The PDK used here is IHP SG13G2 with a modified .lib file: the timing, capacitance and power values were changed, while the .lef, .gds and wire RC files are unchanged. All results below are for the modified .lib, and differ from what the original PDK gives.

**config.mk**
```make
export PLATFORM = ihp-sg13g2
export DESIGN_NAME = regfile_mp
export DESIGN_NICKNAME = d
export VERILOG_FILES = /design/src/rtl/regfile_mp.sv
export SDC_FILE = /design/constraint.sdc
export NUM_CORES = 2
export LEC_CHECK = 0
export BUFFER_PORTS_ARGS = -buffer_cell sg13g2_buf_2
export CORE_ASPECT_RATIO = 1.25
export CORE_UTILIZATION = 35
export DETAILED_ROUTE_END_ITERATION = 7
export LIB_FILES = /design/modified/sg13g2_stdcell_typ_1p20V_25C.lib
export SETUP_SLACK_MARGIN = 0.15
export SLEW_MARGIN = 20
export SYNTH_ARGS = -nofsm -noshare
export SYNTH_HDL_FRONTEND = slang
export SYNTH_SLANG_ARGS = --single-unit
```
**constraint.sdc**
```tcl
create_clock -name clk -period 36.1 [get_ports clk]
set_input_delay 7.22 -clock clk [delete_from_list [all_inputs] [get_ports clk]]
set_output_delay 7.22 -clock clk [all_outputs]
set_load 0.01 [all_outputs]
```
**src/rtl/regfile_mp.sv**
```systemverilog
// Multi-port register file with two write ports, combinational reads,
// x0 hardwired to zero, optional same-cycle write bypass and a busy scoreboard.
module regfile_mp #(
  parameter int XLEN   = 32,
  parameter int DEPTH  = 32,
  parameter int AW     = $clog2(DEPTH),
  parameter int NRD    = 2,
  parameter int BYPASS = 1
) (
  input  logic                clk,
  input  logic                rst,
  input  logic [NRD*AW-1:0]   rd_addr,
  output logic [NRD*XLEN-1:0] rd_data,
  output logic [NRD-1:0]      rd_busy,
  input  logic                wr0_en,
  input  logic [AW-1:0]       wr0_addr,
  input  logic [XLEN-1:0]     wr0_data,
  input  logic                wr1_en,
  input  logic [AW-1:0]       wr1_addr,
  input  logic [XLEN-1:0]     wr1_data,
  input  logic                bs_en,
  input  logic [AW-1:0]       bs_addr,
  output logic [DEPTH-1:0]    busy_vec
);

  localparam bit BYP = (BYPASS != 0);

  logic [XLEN-1:0]  mem_reg [DEPTH];
  logic [DEPTH-1:0] busy_reg;
  logic [DEPTH-1:0] busy_next;

  // wr1 is assigned last so it wins a same-address collision; entry 0 is never written.
  always_ff @(posedge clk or posedge rst) begin
    if (rst) begin
      for (int i = 0; i < DEPTH; i++) begin
        mem_reg[i] <= '0;
      end
      busy_reg <= '0;
    end else begin
      if (wr0_en && (wr0_addr != '0)) begin
        mem_reg[wr0_addr] <= wr0_data;
      end
      if (wr1_en && (wr1_addr != '0)) begin
        mem_reg[wr1_addr] <= wr1_data;
      end
      busy_reg <= busy_next;
    end
  end

  assign busy_next[0] = 1'b0;

  genvar gi;
  generate
    for (gi = 1; gi < DEPTH; gi++) begin : g_busy
      logic set_hit;
      logic clr_hit;
      assign set_hit = bs_en && (bs_addr == AW'(gi));
      assign clr_hit = (wr0_en && (wr0_addr == AW'(gi))) ||
                       (wr1_en && (wr1_addr == AW'(gi)));
      // A newly issued producer outranks the retiring one.
      assign busy_next[gi] = set_hit ? 1'b1 : (clr_hit ? 1'b0 : busy_reg[gi]);
    end

    for (gi = 0; gi < NRD; gi++) begin : g_rd
      logic [AW-1:0] addr;
      logic          hit0;
      logic          hit1;
      logic          set_hit;
      assign addr    = rd_addr[gi*AW +: AW];
      // Bypass is suppressed during reset so outputs stay zero while rst is held.
      assign hit0    = BYP && !rst && (addr != '0) && wr0_en && (wr0_addr == addr);
      assign hit1    = BYP && !rst && (addr != '0) && wr1_en && (wr1_addr == addr);
      assign set_hit = bs_en && (bs_addr == addr);
      assign rd_data[gi*XLEN +: XLEN] = hit1 ? wr1_data :
                                        (hit0 ? wr0_data : mem_reg[addr]);
      assign rd_busy[gi] = ((hit0 || hit1) && !set_hit) ? 1'b0 : busy_reg[addr];
    end
  endgenerate

  assign busy_vec = busy_reg;

endmodule

```
**ihp-sg13g2_excerpts/config.mk**
```make
# Some lines of ihp-sg13g2/config.mk
# The design's config.mk overrides what is set with ?=.
export DONT_USE_CELLS += \
sg13g2_lgcp_1 \
sg13g2_sighold \
sg13g2_slgcp_1 \
sg13g2_dfrbp_2
export IO_PLACER_V ?= Metal2
export IO_PLACER_H ?= Metal3
export MIN_ROUTING_LAYER    ?= Metal2
export MAX_ROUTING_LAYER    ?= Metal5
```
**ihp-sg13g2_excerpts/tech.lef**
```lef
# Some lines of ihp-sg13g2/lef/sg13g2_tech.lef
LAYER Metal1
  TYPE ROUTING ;
  DIRECTION HORIZONTAL ;
  PITCH 0.42 ;
  WIDTH 0.16 ;
END Metal1
LAYER Metal2
  TYPE ROUTING ;
  DIRECTION VERTICAL ;
  PITCH 0.48 ;
  WIDTH 0.20 ;
END Metal2
LAYER Metal3
  TYPE ROUTING ;
  DIRECTION HORIZONTAL ;
  PITCH 0.42 ;
  WIDTH 0.20 ;
END Metal3
LAYER Metal4
  TYPE ROUTING ;
  DIRECTION VERTICAL ;
  PITCH 0.48 ;
  WIDTH 0.20 ;
END Metal4
LAYER Metal5
  TYPE ROUTING ;
  DIRECTION HORIZONTAL ;
  PITCH 0.42 ;
  WIDTH 0.20 ;
END Metal5
# Some lines of ihp-sg13g2/lef/sg13g2_stdcell.lef
SITE CoreSite
  CLASS CORE ;
  SIZE 0.48 BY 3.78 ;
END CoreSite
```
**ihp-sg13g2_excerpts/setRC.tcl**
```tcl
# Some lines of ihp-sg13g2/setRC.tcl
# kohm/um and pF/um, for estimates until the routed wires are extracted.
set_layer_rc -layer Metal2 -resistance 2.53519E-03 -capacitance 1.69121E-04
set_layer_rc -layer Metal3 -resistance 1.54329E-03 -capacitance 1.82832E-04
set_layer_rc -layer Metal4 -resistance 6.31424E-04 -capacitance 1.66454E-04
set_layer_rc -layer Metal5 -resistance 6.84051E-04 -capacitance 8.57431E-05
set_wire_rc -signal -resistance 2.07259E-03 -capacitance 1.73072E-04
set_wire_rc -clock -resistance 2.48603E-03 -capacitance 1.44812E-04
```
**ihp-sg13g2_excerpts/modified/cells.lib**
```liberty
/* modified .lib (not the original values) */
/* Excerpt of the modified library that the flow read. Cells: for some kinds of gate, the type with
   the most total area after synthesis. It also covers part of the worst setup path after layout.
   Delay tables are given for some arcs of that path, cut to the rows and columns near its slews and
   loads. Where several tables fit an arc's edges, the slowest sets its delay; tables that set no
   delay on this path are left out. Further tables are examples, with their first few index points
   only. Other cells, attributes and tables are omitted. */
/* /design/modified/sg13g2_stdcell_typ_1p20V_25C.lib (modified) */
library (sg13g2_stdcell_typ_1p20V_25C) {
  delay_model : table_lookup;
  capacitive_load_unit (1,pf);
  leakage_power_unit : "1pW";
  time_unit : "1ns";
  voltage_unit : "1V";
  nom_voltage : 1.2;
  power_lut_template (POWER_7x7ds1) {
    variable_1 : input_transition_time;
    variable_2 : total_output_net_capacitance;
  }
  lu_table_template (TIMING_DELAY_7x7ds1) {
    variable_1 : input_net_transition;
    variable_2 : total_output_net_capacitance;
  }
  power_lut_template (passive_POWER_7x1ds1) {
    variable_1 : input_transition_time;
  }
  cell (sg13g2_a21oi_1) {
    area : 9.072;
    cell_leakage_power : 73.2653;
    pin (Y) {
      direction : "output";
      function : "!((A1*A2)+B1)";
      internal_power () {
        related_pin : "B1";
        rise_power (POWER_7x7ds1) {
          index_1 ("0.0186, 0.0966");
          index_2 ("0.001, 0.0234, 0.039");
          values ( \
            "0.00233707, 0.00280336, 0.00276035", \
            "0.00227512, 0.00254401, 0.00259406" \
          );
        }
      }
    }
    pin (A1) {
      direction : "input";
      capacitance : 0.00370712;
    }
    pin (A2) {
      direction : "input";
      capacitance : 0.00375087;
    }
    pin (B1) {
      direction : "input";
      capacitance : 0.0035403;
    }
  }
  cell (sg13g2_a221oi_1) {
    area : 14.5152;
    pin (Y) {
      direction : "output";
      function : "!((A1*A2)+(B1*B2)+C1)";
      timing () {
        related_pin : "C1";
        timing_sense : negative_unate;
        timing_type : combinational;
        when : "(!A1 * !A2 * B1 * !B2)";
        cell_rise (TIMING_DELAY_7x7ds1) {
          index_1 ("0.0966, 0.174, 0.3294");
          index_2 ("0.001, 0.0234, 0.039, 0.0648");
          values ( \
            "0.108865, 0.31742, 0.456878, 0.687009", \
            "0.133336, 0.356541, 0.495858, 0.725269", \
            "0.167382, 0.431571, 0.577631, 0.809128" \
          );
        }
      }
    }
    pin (A1) {
      direction : "input";
      capacitance : 0.00364886;
    }
    pin (A2) {
      direction : "input";
      capacitance : 0.00369304;
    }
    pin (B1) {
      direction : "input";
      capacitance : 0.00359717;
    }
    pin (B2) {
      direction : "input";
      capacitance : 0.00371533;
    }
    pin (C1) {
      direction : "input";
      capacitance : 0.00351276;
    }
  }
  cell (sg13g2_and2_1) {
    area : 9.072;
    cell_leakage_power : 149.995;
    pin (X) {
      direction : "output";
      function : "(A*B)";
      timing () {
        related_pin : "A";
        timing_sense : positive_unate;
        timing_type : combinational;
        cell_rise (TIMING_DELAY_7x7ds1) {
          index_1 ("0.0186, 0.0966, 0.174");
          index_2 ("0.001, 0.0234, 0.039");
          values ( \
            "0.100772, 0.205325, 0.271753", \
            "0.149701, 0.255732, 0.322045", \
            "0.181809, 0.289096, 0.355753" \
          );
        }
      }
    }
    pin (A) {
      direction : "input";
      capacitance : 0.00282224;
    }
    pin (B) {
      direction : "input";
      capacitance : 0.00281509;
    }
  }
  cell (sg13g2_buf_1) {
    area : 7.2576;
    pin (X) {
      direction : "output";
      function : "A";
      timing () {
        related_pin : "A";
        timing_sense : positive_unate;
        timing_type : combinational;
        cell_rise (TIMING_DELAY_7x7ds1) {
          index_1 ("0.174, 0.3294, 0.6408, 1.263");
          index_2 ("0.039, 0.0648, 0.108, 0.18, 0.3");
          values ( \
            "0.323658, 0.432281, 0.613743, 0.91643, 1.4198", \
            "0.371741, 0.479873, 0.661122, 0.963516, 1.46736", \
            "0.441097, 0.549092, 0.729667, 1.03187, 1.53508", \
            "0.540887, 0.64802, 0.828839, 1.12947, 1.63162" \
          );
        }
      }
    }
    pin (A) {
      direction : "input";
      capacitance : 0.00307821;
    }
  }
  cell (sg13g2_buf_2) {
    area : 9.072;
    pin (X) {
      direction : "output";
      function : "A";
      timing () {
        related_pin : "A";
        timing_sense : positive_unate;
        timing_type : combinational;
        cell_rise (TIMING_DELAY_7x7ds1) {
          index_1 ("0.0186, 0.0966, 0.174, 0.3294, 0.6408");
          index_2 ("0.001, 0.0468, 0.078");
          values ( \
            "0.0846631, 0.190565, 0.25665", \
            "0.141198, 0.248732, 0.314744", \
            "0.177777, 0.287548, 0.353662", \
            "0.230716, 0.346873, 0.41191", \
            "0.303415, 0.434501, 0.498856" \
          );
        }
      }
    }
    pin (A) {
      direction : "input";
      capacitance : 0.00356219;
    }
  }
  cell (sg13g2_buf_8) {
    area : 23.5872;
    cell_leakage_power : 879.716;
    pin (X) {
      direction : "output";
      function : "A";
    }
    pin (A) {
      direction : "input";
      capacitance : 0.0116495;
    }
  }
  cell (sg13g2_dfrbpq_1) {
    area : 48.9888;
    cell_leakage_power : 638.145;
    pin (Q) {
      direction : "output";
      function : "IQ";
      timing () {
        related_pin : "CLK";
        timing_sense : non_unate;
        timing_type : rising_edge;
        cell_rise (TIMING_DELAY_7x7ds1) {
          index_1 ("0.0186, 0.0966");
          index_2 ("0.001, 0.0234, 0.039");
          values ( \
            "0.246973, 0.350058, 0.418498", \
            "0.306335, 0.410329, 0.478952" \
          );
        }
      }
    }
    pin (CLK) {
      direction : "input";
      capacitance : 0.00318513;
      internal_power () {
        rise_power (passive_POWER_7x1ds1) {
          index_1 ("0.0186, 0.0966, 0.174");
          values ( \
            "0.012041, 0.0116199, 0.0116487" \
          );
        }
      }
    }
    pin (D) {
      direction : "input";
      capacitance : 0.00163256;
    }
    pin (RESET_B) {
      direction : "input";
      capacitance : 0.00584966;
    }
    ff (IQ,IQN) {
      clear : "RESET_B'";
      clocked_on : "CLK";
      next_state : "D";
    }
  }
  cell (sg13g2_inv_1) {
    area : 5.4432;
    cell_leakage_power : 72.4537;
    pin (Y) {
      direction : "output";
      function : "!(A)";
      timing () {
        related_pin : "A";
        timing_sense : negative_unate;
        timing_type : combinational;
        cell_rise (TIMING_DELAY_7x7ds1) {
          index_1 ("0.0186, 0.0966");
          index_2 ("0.001, 0.0234");
          values ( \
            "0.0191252, 0.0789541", \
            "0.0370451, 0.118462" \
          );
        }
      }
    }
    pin (A) {
      direction : "input";
      capacitance : 0.00387106;
    }
  }
  cell (sg13g2_mux4_1) {
    area : 38.1024;
    cell_leakage_power : 557.97;
    pin (X) {
      direction : "output";
      function : "(A0*(!S0*!S1))+(A1*(S0*!S1))+(A2*(!S0*S1))+(A3*(S0*S1))";
      timing () {
        related_pin : "S0";
        timing_sense : positive_unate;
        timing_type : combinational;
        when : "(!A2 * A3 * S1)";
        cell_rise (TIMING_DELAY_7x7ds1) {
          index_1 ("0.174, 0.3294, 0.6408, 1.263");
          index_2 ("0.001, 0.0234");
          values ( \
            "0.275719, 0.397023", \
            "0.339457, 0.466594", \
            "0.432624, 0.57117", \
            "0.558094, 0.721611" \
          );
        }
      }
      internal_power () {
        related_pin : "S1";
        rise_power (POWER_7x7ds1) {
          index_1 ("0.0186, 0.0966, 0.174");
          index_2 ("0.001, 0.0234");
          values ( \
            "0.00840321, 0.00874131", \
            "0.00873475, 0.00914427", \
            "0.00904206, 0.00935179" \
          );
        }
      }
    }
    pin (A0) {
      direction : "input";
      capacitance : 0.0041736;
    }
    pin (A1) {
      direction : "input";
      capacitance : 0.00413961;
    }
    pin (A2) {
      direction : "input";
      capacitance : 0.00417158;
    }
    pin (A3) {
      direction : "input";
      capacitance : 0.00426422;
    }
    pin (S0) {
      direction : "input";
      capacitance : 0.0123732;
    }
    pin (S1) {
      direction : "input";
      capacitance : 0.00752707;
    }
  }
  cell (sg13g2_nand2_1) {
    area : 7.2576;
    cell_leakage_power : 63.3716;
    pin (Y) {
      direction : "output";
      function : "!(A*B)";
      timing () {
        related_pin : "A";
        timing_sense : negative_unate;
        timing_type : combinational;
        cell_rise (TIMING_DELAY_7x7ds1) {
          index_1 ("0.0186, 0.0966, 0.174");
          index_2 ("0.001, 0.0234");
          values ( \
            "0.0311237, 0.118999", \
            "0.0598767, 0.177433", \
            "0.0742256, 0.223732" \
          );
        }
      }
    }
    pin (A) {
      direction : "input";
      capacitance : 0.00389601;
    }
    pin (B) {
      direction : "input";
      capacitance : 0.00402046;
    }
  }
  cell (sg13g2_nor2_1) {
    area : 7.2576;
    pin (Y) {
      direction : "output";
      function : "!(A+B)";
      timing () {
        related_pin : "B";
        timing_sense : negative_unate;
        timing_type : combinational;
        cell_fall (TIMING_DELAY_7x7ds1) {
          index_1 ("0.0186, 0.0966");
          index_2 ("0.001, 0.0234, 0.039");
          values ( \
            "0.0212805, 0.0715284, 0.104965", \
            "0.0419006, 0.116188, 0.152475" \
          );
        }
      }
    }
    pin (A) {
      direction : "input";
      capacitance : 0.00304068;
    }
    pin (B) {
      direction : "input";
      capacitance : 0.00291906;
    }
  }
  cell (sg13g2_nor2b_1) {
    area : 9.072;
    cell_leakage_power : 122.443;
    pin (Y) {
      direction : "output";
      function : "!(A+!B_N)";
    }
    pin (A) {
      direction : "input";
      capacitance : 0.00292348;
    }
    pin (B_N) {
      direction : "input";
      capacitance : 0.00226593;
    }
  }
  cell (sg13g2_o21ai_1) {
    area : 9.072;
    cell_leakage_power : 148.169;
    pin (Y) {
      direction : "output";
      function : "!((A1+A2)*B1)";
      timing () {
        related_pin : "A2";
        timing_sense : negative_unate;
        timing_type : combinational;
        cell_rise (TIMING_DELAY_7x7ds1) {
          index_1 ("0.0186, 0.0966");
          index_2 ("0.001, 0.0234");
          values ( \
            "0.0801228, 0.296419", \
            "0.120419, 0.345229" \
          );
        }
      }
    }
    pin (A1) {
      direction : "input";
      capacitance : 0.00512476;
    }
    pin (A2) {
      direction : "input";
      capacitance : 0.00507771;
    }
    pin (B1) {
      direction : "input";
      capacitance : 0.00487864;
    }
  }
  cell (sg13g2_or2_1) {
    area : 9.072;
    cell_leakage_power : 90.767;
    pin (X) {
      direction : "output";
      function : "(A+B)";
      timing () {
        related_pin : "A";
        timing_sense : positive_unate;
        timing_type : combinational;
        cell_rise (TIMING_DELAY_7x7ds1) {
          index_1 ("0.0186, 0.0966");
          index_2 ("0.001, 0.0234, 0.039");
          values ( \
            "0.077786, 0.168831, 0.228768", \
            "0.129072, 0.220839, 0.280849" \
          );
        }
      }
    }
    pin (A) {
      direction : "input";
      capacitance : 0.00306125;
    }
    pin (B) {
      direction : "input";
      capacitance : 0.00284843;
    }
  }
  cell (sg13g2_tielo) {
    area : 7.2576;
    cell_leakage_power : 58.4265;
    pin (L_LO) {
      direction : "output";
      function : "0";
    }
  }
  cell (sg13g2_xor2_1) {
    area : 14.5152;
    cell_leakage_power : 256.896;
    pin (X) {
      direction : "output";
      function : "(A^B)";
      timing () {
        related_pin : "A";
        timing_sense : non_unate;
        timing_type : combinational;
        cell_rise (TIMING_DELAY_7x7ds1) {
          index_1 ("0.0186, 0.0966");
          index_2 ("0.001, 0.0234");
          values ( \
            "0.0505045, 0.163974", \
            "0.0751121, 0.19244" \
          );
        }
      }
    }
    pin (A) {
      direction : "input";
      capacitance : 0.00706668;
    }
    pin (B) {
      direction : "input";
      capacitance : 0.0063168;
    }
  }
}
```
Results with the modified .lib:
# After elaboration in Yosys (flattened, before gate mapping)
# Index checks and enable logic that the tools add are counted.
# op_classes
n_mux	86
multipliers	0
n_lt_le_gt_ge	8
eq_ne	99
div	0
n_reduce_logical	182
bitwise	4
shifts	0
add_sub_neg	0
# ops
operator	count
bitwise mux 1024 bit	2
two-way mux 1024 bit	2
binary-select mux 32 bit (select 5 bit)	2
demux 32 bit (select 5 bit)	2
two-way mux 32 bit	10
equality test 5 bit (second input constant)	48
equality test 5 x 4 -> 1 bit (second input constant)	24
logical AND 1 bit	111
two-way mux 1 bit	66
nonzero test 2 bit	31
equality test 5 x 3 -> 1 bit (second input constant)	12
logical OR 1 bit	33
equality test 5 x 2 -> 1 bit (second input constant)	6
equality test 5 bit	6
greater-or-equal comparator 6 bit (second input constant)	4
inverter 5 -> 6 bit	4
nonzero test 5 bit	4
equality test 5 x 1 -> 1 bit (second input constant)	3
< comparator 5 x 6 -> 1 bit (second input constant)	2
< comparator 6 x 1 -> 1 bit (second input constant)	2
binary-select mux 1 bit (select 5 bit)	2
logical NOT 1 bit	3
# word_totals
ramBits	0
inputBits	94
latch_bits	0
rom_bits	0
out_inout_bits	98
n_memories	0
elab_cells	442
ff_bits	1055

# Logic depth before layout (Yosys ltp)
# logic_depth
word_depth	9
mapped_depth	12
depth_no_buf	6

# Worst setup path after synthesis
# No wires, ideal clock.
# synth_path
kind	input-to-output
from	input rd_addr[7]
to	output rd_data[40]
slack_ns	20.084
path_buffers	6
path_stages	11
required_ns	28.880
arrival_time_ns	8.796
path_cell_list	buf_8 > buf_16 > nand2_2 > a221oi_1 > buf_2 > and2_1 > buf_8 > nor2_2 > buf_8 > buf_16 > a221oi_1
# synth_via
elab_chain_cells	6
word_cells_on_any_way	14
classes_between	2 x eq/ne; 5 x mux; 1 x bitwise; 6 x reduce/logical
# synth_lines
item	line	source
from (decl)	12	input logic [NRD*AW-1:0] rd_addr,
inverter 5 -> 6 bit (implied by the code) or nonzero test 5 bit (tied branches)	75, 71, 72	
binary-select mux 32 bit (select 5 bit) or logical AND 1 bit (tied branches)	75, 71, 72	
two-way mux 32 bit (implied by the code) or logical AND 1 bit (tied branches) (2 in a row)	75, 71	
two-way mux 32 bit	75	(hit0 ? wr0_data : mem_reg[addr]);
two-way mux 32 bit (*)	74	assign rd_data[gi*XLEN +: XLEN] = hit1 ? wr1_data :
to (decl)	13	output logic [NRD*XLEN-1:0] rd_data,
# Mark *: on every way between the ends. The rest lies on a longest branch, timed or not. The select of a mux whose other input is x is not followed.

# Worst setup path after layout
# layout_path
from	input rd_addr[5]
to	output rd_data[33]
# Same word-level chain as after synthesis.

# The excerpt's cells in the synthesized netlist
# synth_cell_usage
cell	count	area_um2
dfrbpq_1	1023	50115.5
mux4_1	436	16612.6
a21oi_1	1079	9788.7
o21ai_1	798	7239.5
nor2b_1	727	6595.3
nand2_1	809	5871.4
buf_8	206	4859.0
nor2_1	554	4020.7
buf_2	293	2658.1
buf_1	294	2133.7
a221oi_1	101	1466.0
and2_1	43	390.1
or2_1	40	362.9
xor2_1	25	362.9
inv_1	41	223.2
tielo	1	7.3
types not in the excerpt (23)	1094	15549.3
all cells	7564	128256.2

# Cell delays on the worst setup path of the routed design
# Loads are pin plus wire capacitance. Wire resistance can move a delay away from a plain table lookup.
# layout_launch
kind	input-to-output
port_arrival_ns	7.2200
# layout_arcs
cell	pins	edges	wire_delay_in_ns	input_slew_ns	load_cap_pF	cell_delay_ns
buf_2	A->X	rise->rise	0.0000	0.0001	0.0637	0.2105
buf_1	A->X	rise->rise	0.0043	0.2048	0.0564	0.4058
buf_1	A->X	rise->rise	0.0014	0.3537	0.0924	0.5981
buf_1	A->X	rise->rise	0.0028	0.5724	0.1257	0.7842
buf_1	A->X	rise->rise	0.0076	0.7751	0.1058	0.7401
buf_1	A->X	rise->rise	0.0023	0.6538	0.1155	0.7618
buf_1	A->X	rise->rise	0.0028	0.7126	0.1308	0.8348
buf_1	A->X	rise->rise	0.0031	0.8052	0.1352	0.8639
buf_1	A->X	rise->rise	0.0032	0.8328	0.1033	0.7394
buf_1	A->X	rise->rise	0.0020	0.6390	0.0830	0.6237
mux4_1	S0->X	rise->rise	0.0004	0.5154	0.0043	0.4147
nor2_1	B->Y	rise->fall	0.0000	0.0763	0.0096	0.0625
a21o_1	B1->X	fall->fall	0.0001	0.1233	0.0120	0.1985
o21ai_1	A2->Y	fall->rise	0.0002	0.0726	0.0112	0.2091
o21ai_1	A2->Y	rise->fall	0.0002	0.2509	0.0037	0.1360
a221oi_1	C1->Y	fall->rise	0.0000	0.1813	0.0329	0.4448
buf_2	A->X	rise->rise	0.0016	0.5918	0.0224	0.3519
# layout_capture
arrival_time_ns	15.6325
required_ns	28.8800
slack_ns	13.2475

Results with the modified .lib:
==> out/metrics.yaml <==
timing:
  finalCritPeriodShare: 0.633
  slew_headroom: 0.390
  rsz0062_at_grt: "false"
  worst_pin_slew_ns: 1.53
  finClkSkew_ns: 0
  setup_tns_ns: 0
  drv_fanout: 2
  clock.fmax_mhz: 43.8
  whs_ns: 0.565
  period_needed_ns: 22.85
  slew_viol_final: 0
  hold_viol_final: 0
  finalSetupViolations: 0
global_routing:
  grt_pass1_wl_um: 595000
  grt_max_degree: 17
  grt_usage: 0.133
  antenna_found_initial: 12
  grt_overflow: 0
  grt_pass1_vias: 61400
final_layout:
  final_cell_mix: "buf_1 (1,291), a21oi_1 (1,079), dfrbpq_1 (1,023)"
  layout-drive-gt1-share: 0.0475
  nFillCells: 22600
  area_growth_pct: 4.82
  fin_nets: 8312
  final_common_cell: "buf_1"
  largest_reg_flops: 992
worst_setup_path:
  critical_path_class: "input port to primary output"
  max_stage_delay_ns: 0.86
  cp-start-kind: "input port"
  arrival_ns: 15.63
  r2r_start: "busy_vec[3]"
  cp_cell_sequence: "buf_2 -> buf_1 -> buf_1 -> buf_1 -> buf_1 -> buf_1 -> buf_1 -> buf_1 -> buf_1 -> buf_1 -> mux4_1 -> nor2_1 -> a21o_1 -> o21ai_1 -> o21ai_1 -> a221oi_1 -> buf_2"
  cp_slowest_cell: "buf_1"
  cp_common_cell: "buf_1"
  worstPathMaxFanout: 8
  crit_path_end_kind: "primary output"
  timing.rr.end: "busy_vec[3]"
  worstPathRequired_ns: 28.88
  r2r_cells: 2
  r2r_slack_ns: 34.90
synthesis:
  postSynthAreaPerCell_um2: 17.0
  synth_seq_cells: 1023
  synthFlopType: "dfrbpq_1"
  postSynthCellCount: 7564
  synth_seq_area_share: 0.391
  synth_cell_type_count: 39
  ys_warn_count: 1
  syn_nets: 7658
  syn-cell-area_um2: 128000
status:
  status: "finished, violations left"
  violations: "max-fanout violations"
die:
  die_area_um2: 410000
  taps: 0
  die_y_um: 712
  die_x_um: 576
  core.rowCount: 178
  initial_core_util: 0.352
  core_area_um2: 364000
  io-pin-count: 192
drt:
  drtAntennaViolNets: 0
  avgViaCountPerCell: 8.39
  drt-total-wl_um: 442000
  drt_iter0_drc: 7978
  drtPass1Iterations: 5
  wl_metal3_um: 180000
  drc: 0
  metal4_wirelength_um: 68200
  num_vias: 68900
  wl_per_cell_um: 53.7
  drt-metal2-wl_um: 189000
place:
  io_buffers: 190
  routabilityCongestion: 0.591
  hpwl_um: 350000
power_and_ir_drop:
  ir_worst_vdd_mv: 0.777
  powerDensity_nw_per_um2: 34.8
  leakagePower_nw: 15500
worst_hold_path:
  holdPathStages: 2
  hp-class: "register to register"
  hold_path_end: "mem_reg[506]"
  hp-start: "mem_reg[506]"
clock_network:
  holdBufCountCts: 0
  cts_setup_buffers: 0
  cts_buffer_depth: 4
  cts.sinks: 1023
  cts_tree: "built"
  cts_resized: 0
  insertion_delay_ns: 0.76
  cts_root_buf: "buf_16"
  htree_levels: 5
  cts_made_buffers: 177
  clk_pin_slew_ns: 0.04
run:
  drv_cap: 0
==> where the power goes <==
group          switching [mW]  internal (mW)  total, mW
registers               0.195           2.06       2.26
logic                   0.390          0.476      0.867
clock network           0.448           1.09       1.55
total                    1.03           3.63       4.68
==> through the flow <==
step	setup slack [ns]	total power, mW	utilization	area [um^2]	std cells
6_report	13.25	4.68	0.369	134000	8220
5_1_grt	13.04	4.77	0.369	134000	8218
4_1_cts	13.41	4.63	0.369	134000	8217
3_5_place_dp	13.43	3.12	0.347	126000	8039
3_3_place_gp	13.46	3.09	0.347	126000	8039
2_1_floorplan	8.56	3.02	-	128000	7564
==> synthesized netlist by cell type (38+ instances only) <==
| library cell | number | area share |
|---|---|---|
| nor3_1 | 74 | 0.0052 |
| mux2_1 | 413 | 0.058 |
| buf_2 | 293 | 0.021 |
| and2_1 | 43 | 0.0030 |
| buf_8 | 206 | 0.038 |
| inv_1 | 41 | 0.0017 |
| nor2b_1 | 727 | 0.051 |
| a22oi_1 | 100 | 0.0085 |
| buf_1 | 294 | 0.017 |
| buf_4 | 208 | 0.024 |
| dfrbpq_1 | 1023 | 0.39 |
| mux4_1 | 436 | 0.13 |
| nor2_1 | 554 | 0.031 |
| o21ai_1 | 798 | 0.056 |
| a21oi_1 | 1079 | 0.076 |
| nor4_1 | 38 | 0.0032 |
| a221oi_1 | 101 | 0.011 |
| nand2_1 | 809 | 0.046 |
| or2_1 | 40 | 0.0028 |
| nand3_1 | 74 | 0.0052 |
| nand2b_1 | 107 | 0.0076 |
==> routing by layer <==
metal	share of wire	vias up	global-route usage
Metal5	0.0095	-	0.00173
Metal4	0.15	335	0.0368
Metal3	0.41	5750	0.195
Metal2	0.43	33700	0.315
Metal1	-	29100	-
==> worst max-delay path, delay by kind of cell <==
family | cells | cell delay [ns]
simple gates | 1 | 0.06
buf+inv | 11 | 6.90
mux | 1 | 0.41
compound gates | 4 | 0.99
==> worst max-delay path by stage <==
| stage | from | endpoint | slack, ns | cells past startpoint |
|---|---|---|---|---|
| 2_1_floorplan | rst | busy_vec[10] | 8.56 | 1 |
| 3_3_place_gp | rd_addr[5] | rd_data[33] | 13.46 | 17 |
| 3_5_place_dp | rd_addr[5] | rd_data[33] | 13.43 | 17 |
| 4_1_cts | rd_addr[5] | rd_data[33] | 13.41 | 17 |
| 5_1_grt | rd_addr[5] | rd_data[33] | 13.04 | 17 |
| 6_report | rd_addr[5] | rd_data[33] | 13.25 | 17 |
==> cell families after synthesis <==
group,synth area share
AO/OA/AOI/OAI,0.154
flip-flops,0.391
buffers and inverters,0.103
AND/OR/NAND/NOR,0.162
other,0.0000566
multiplexers,0.188
XOR/XNOR,0.00306
==> cell type report <==
type / count / area (um^2) / area share
multi-input combinational: 5491 / 64900 / 0.483
sequential: 1023 / 50100 / 0.373
timing repair buffer: 1483 / 11100 / 0.0827
clock buffer: 178 / 8040 / 0.0598
inverter: 41 / 223 / 0.00166
antenna: 3 / 16.3 / 0.000121
tie: 1 / 7.26 / 0.0000540
Note: power is estimated with default switching activity, not from simulation.
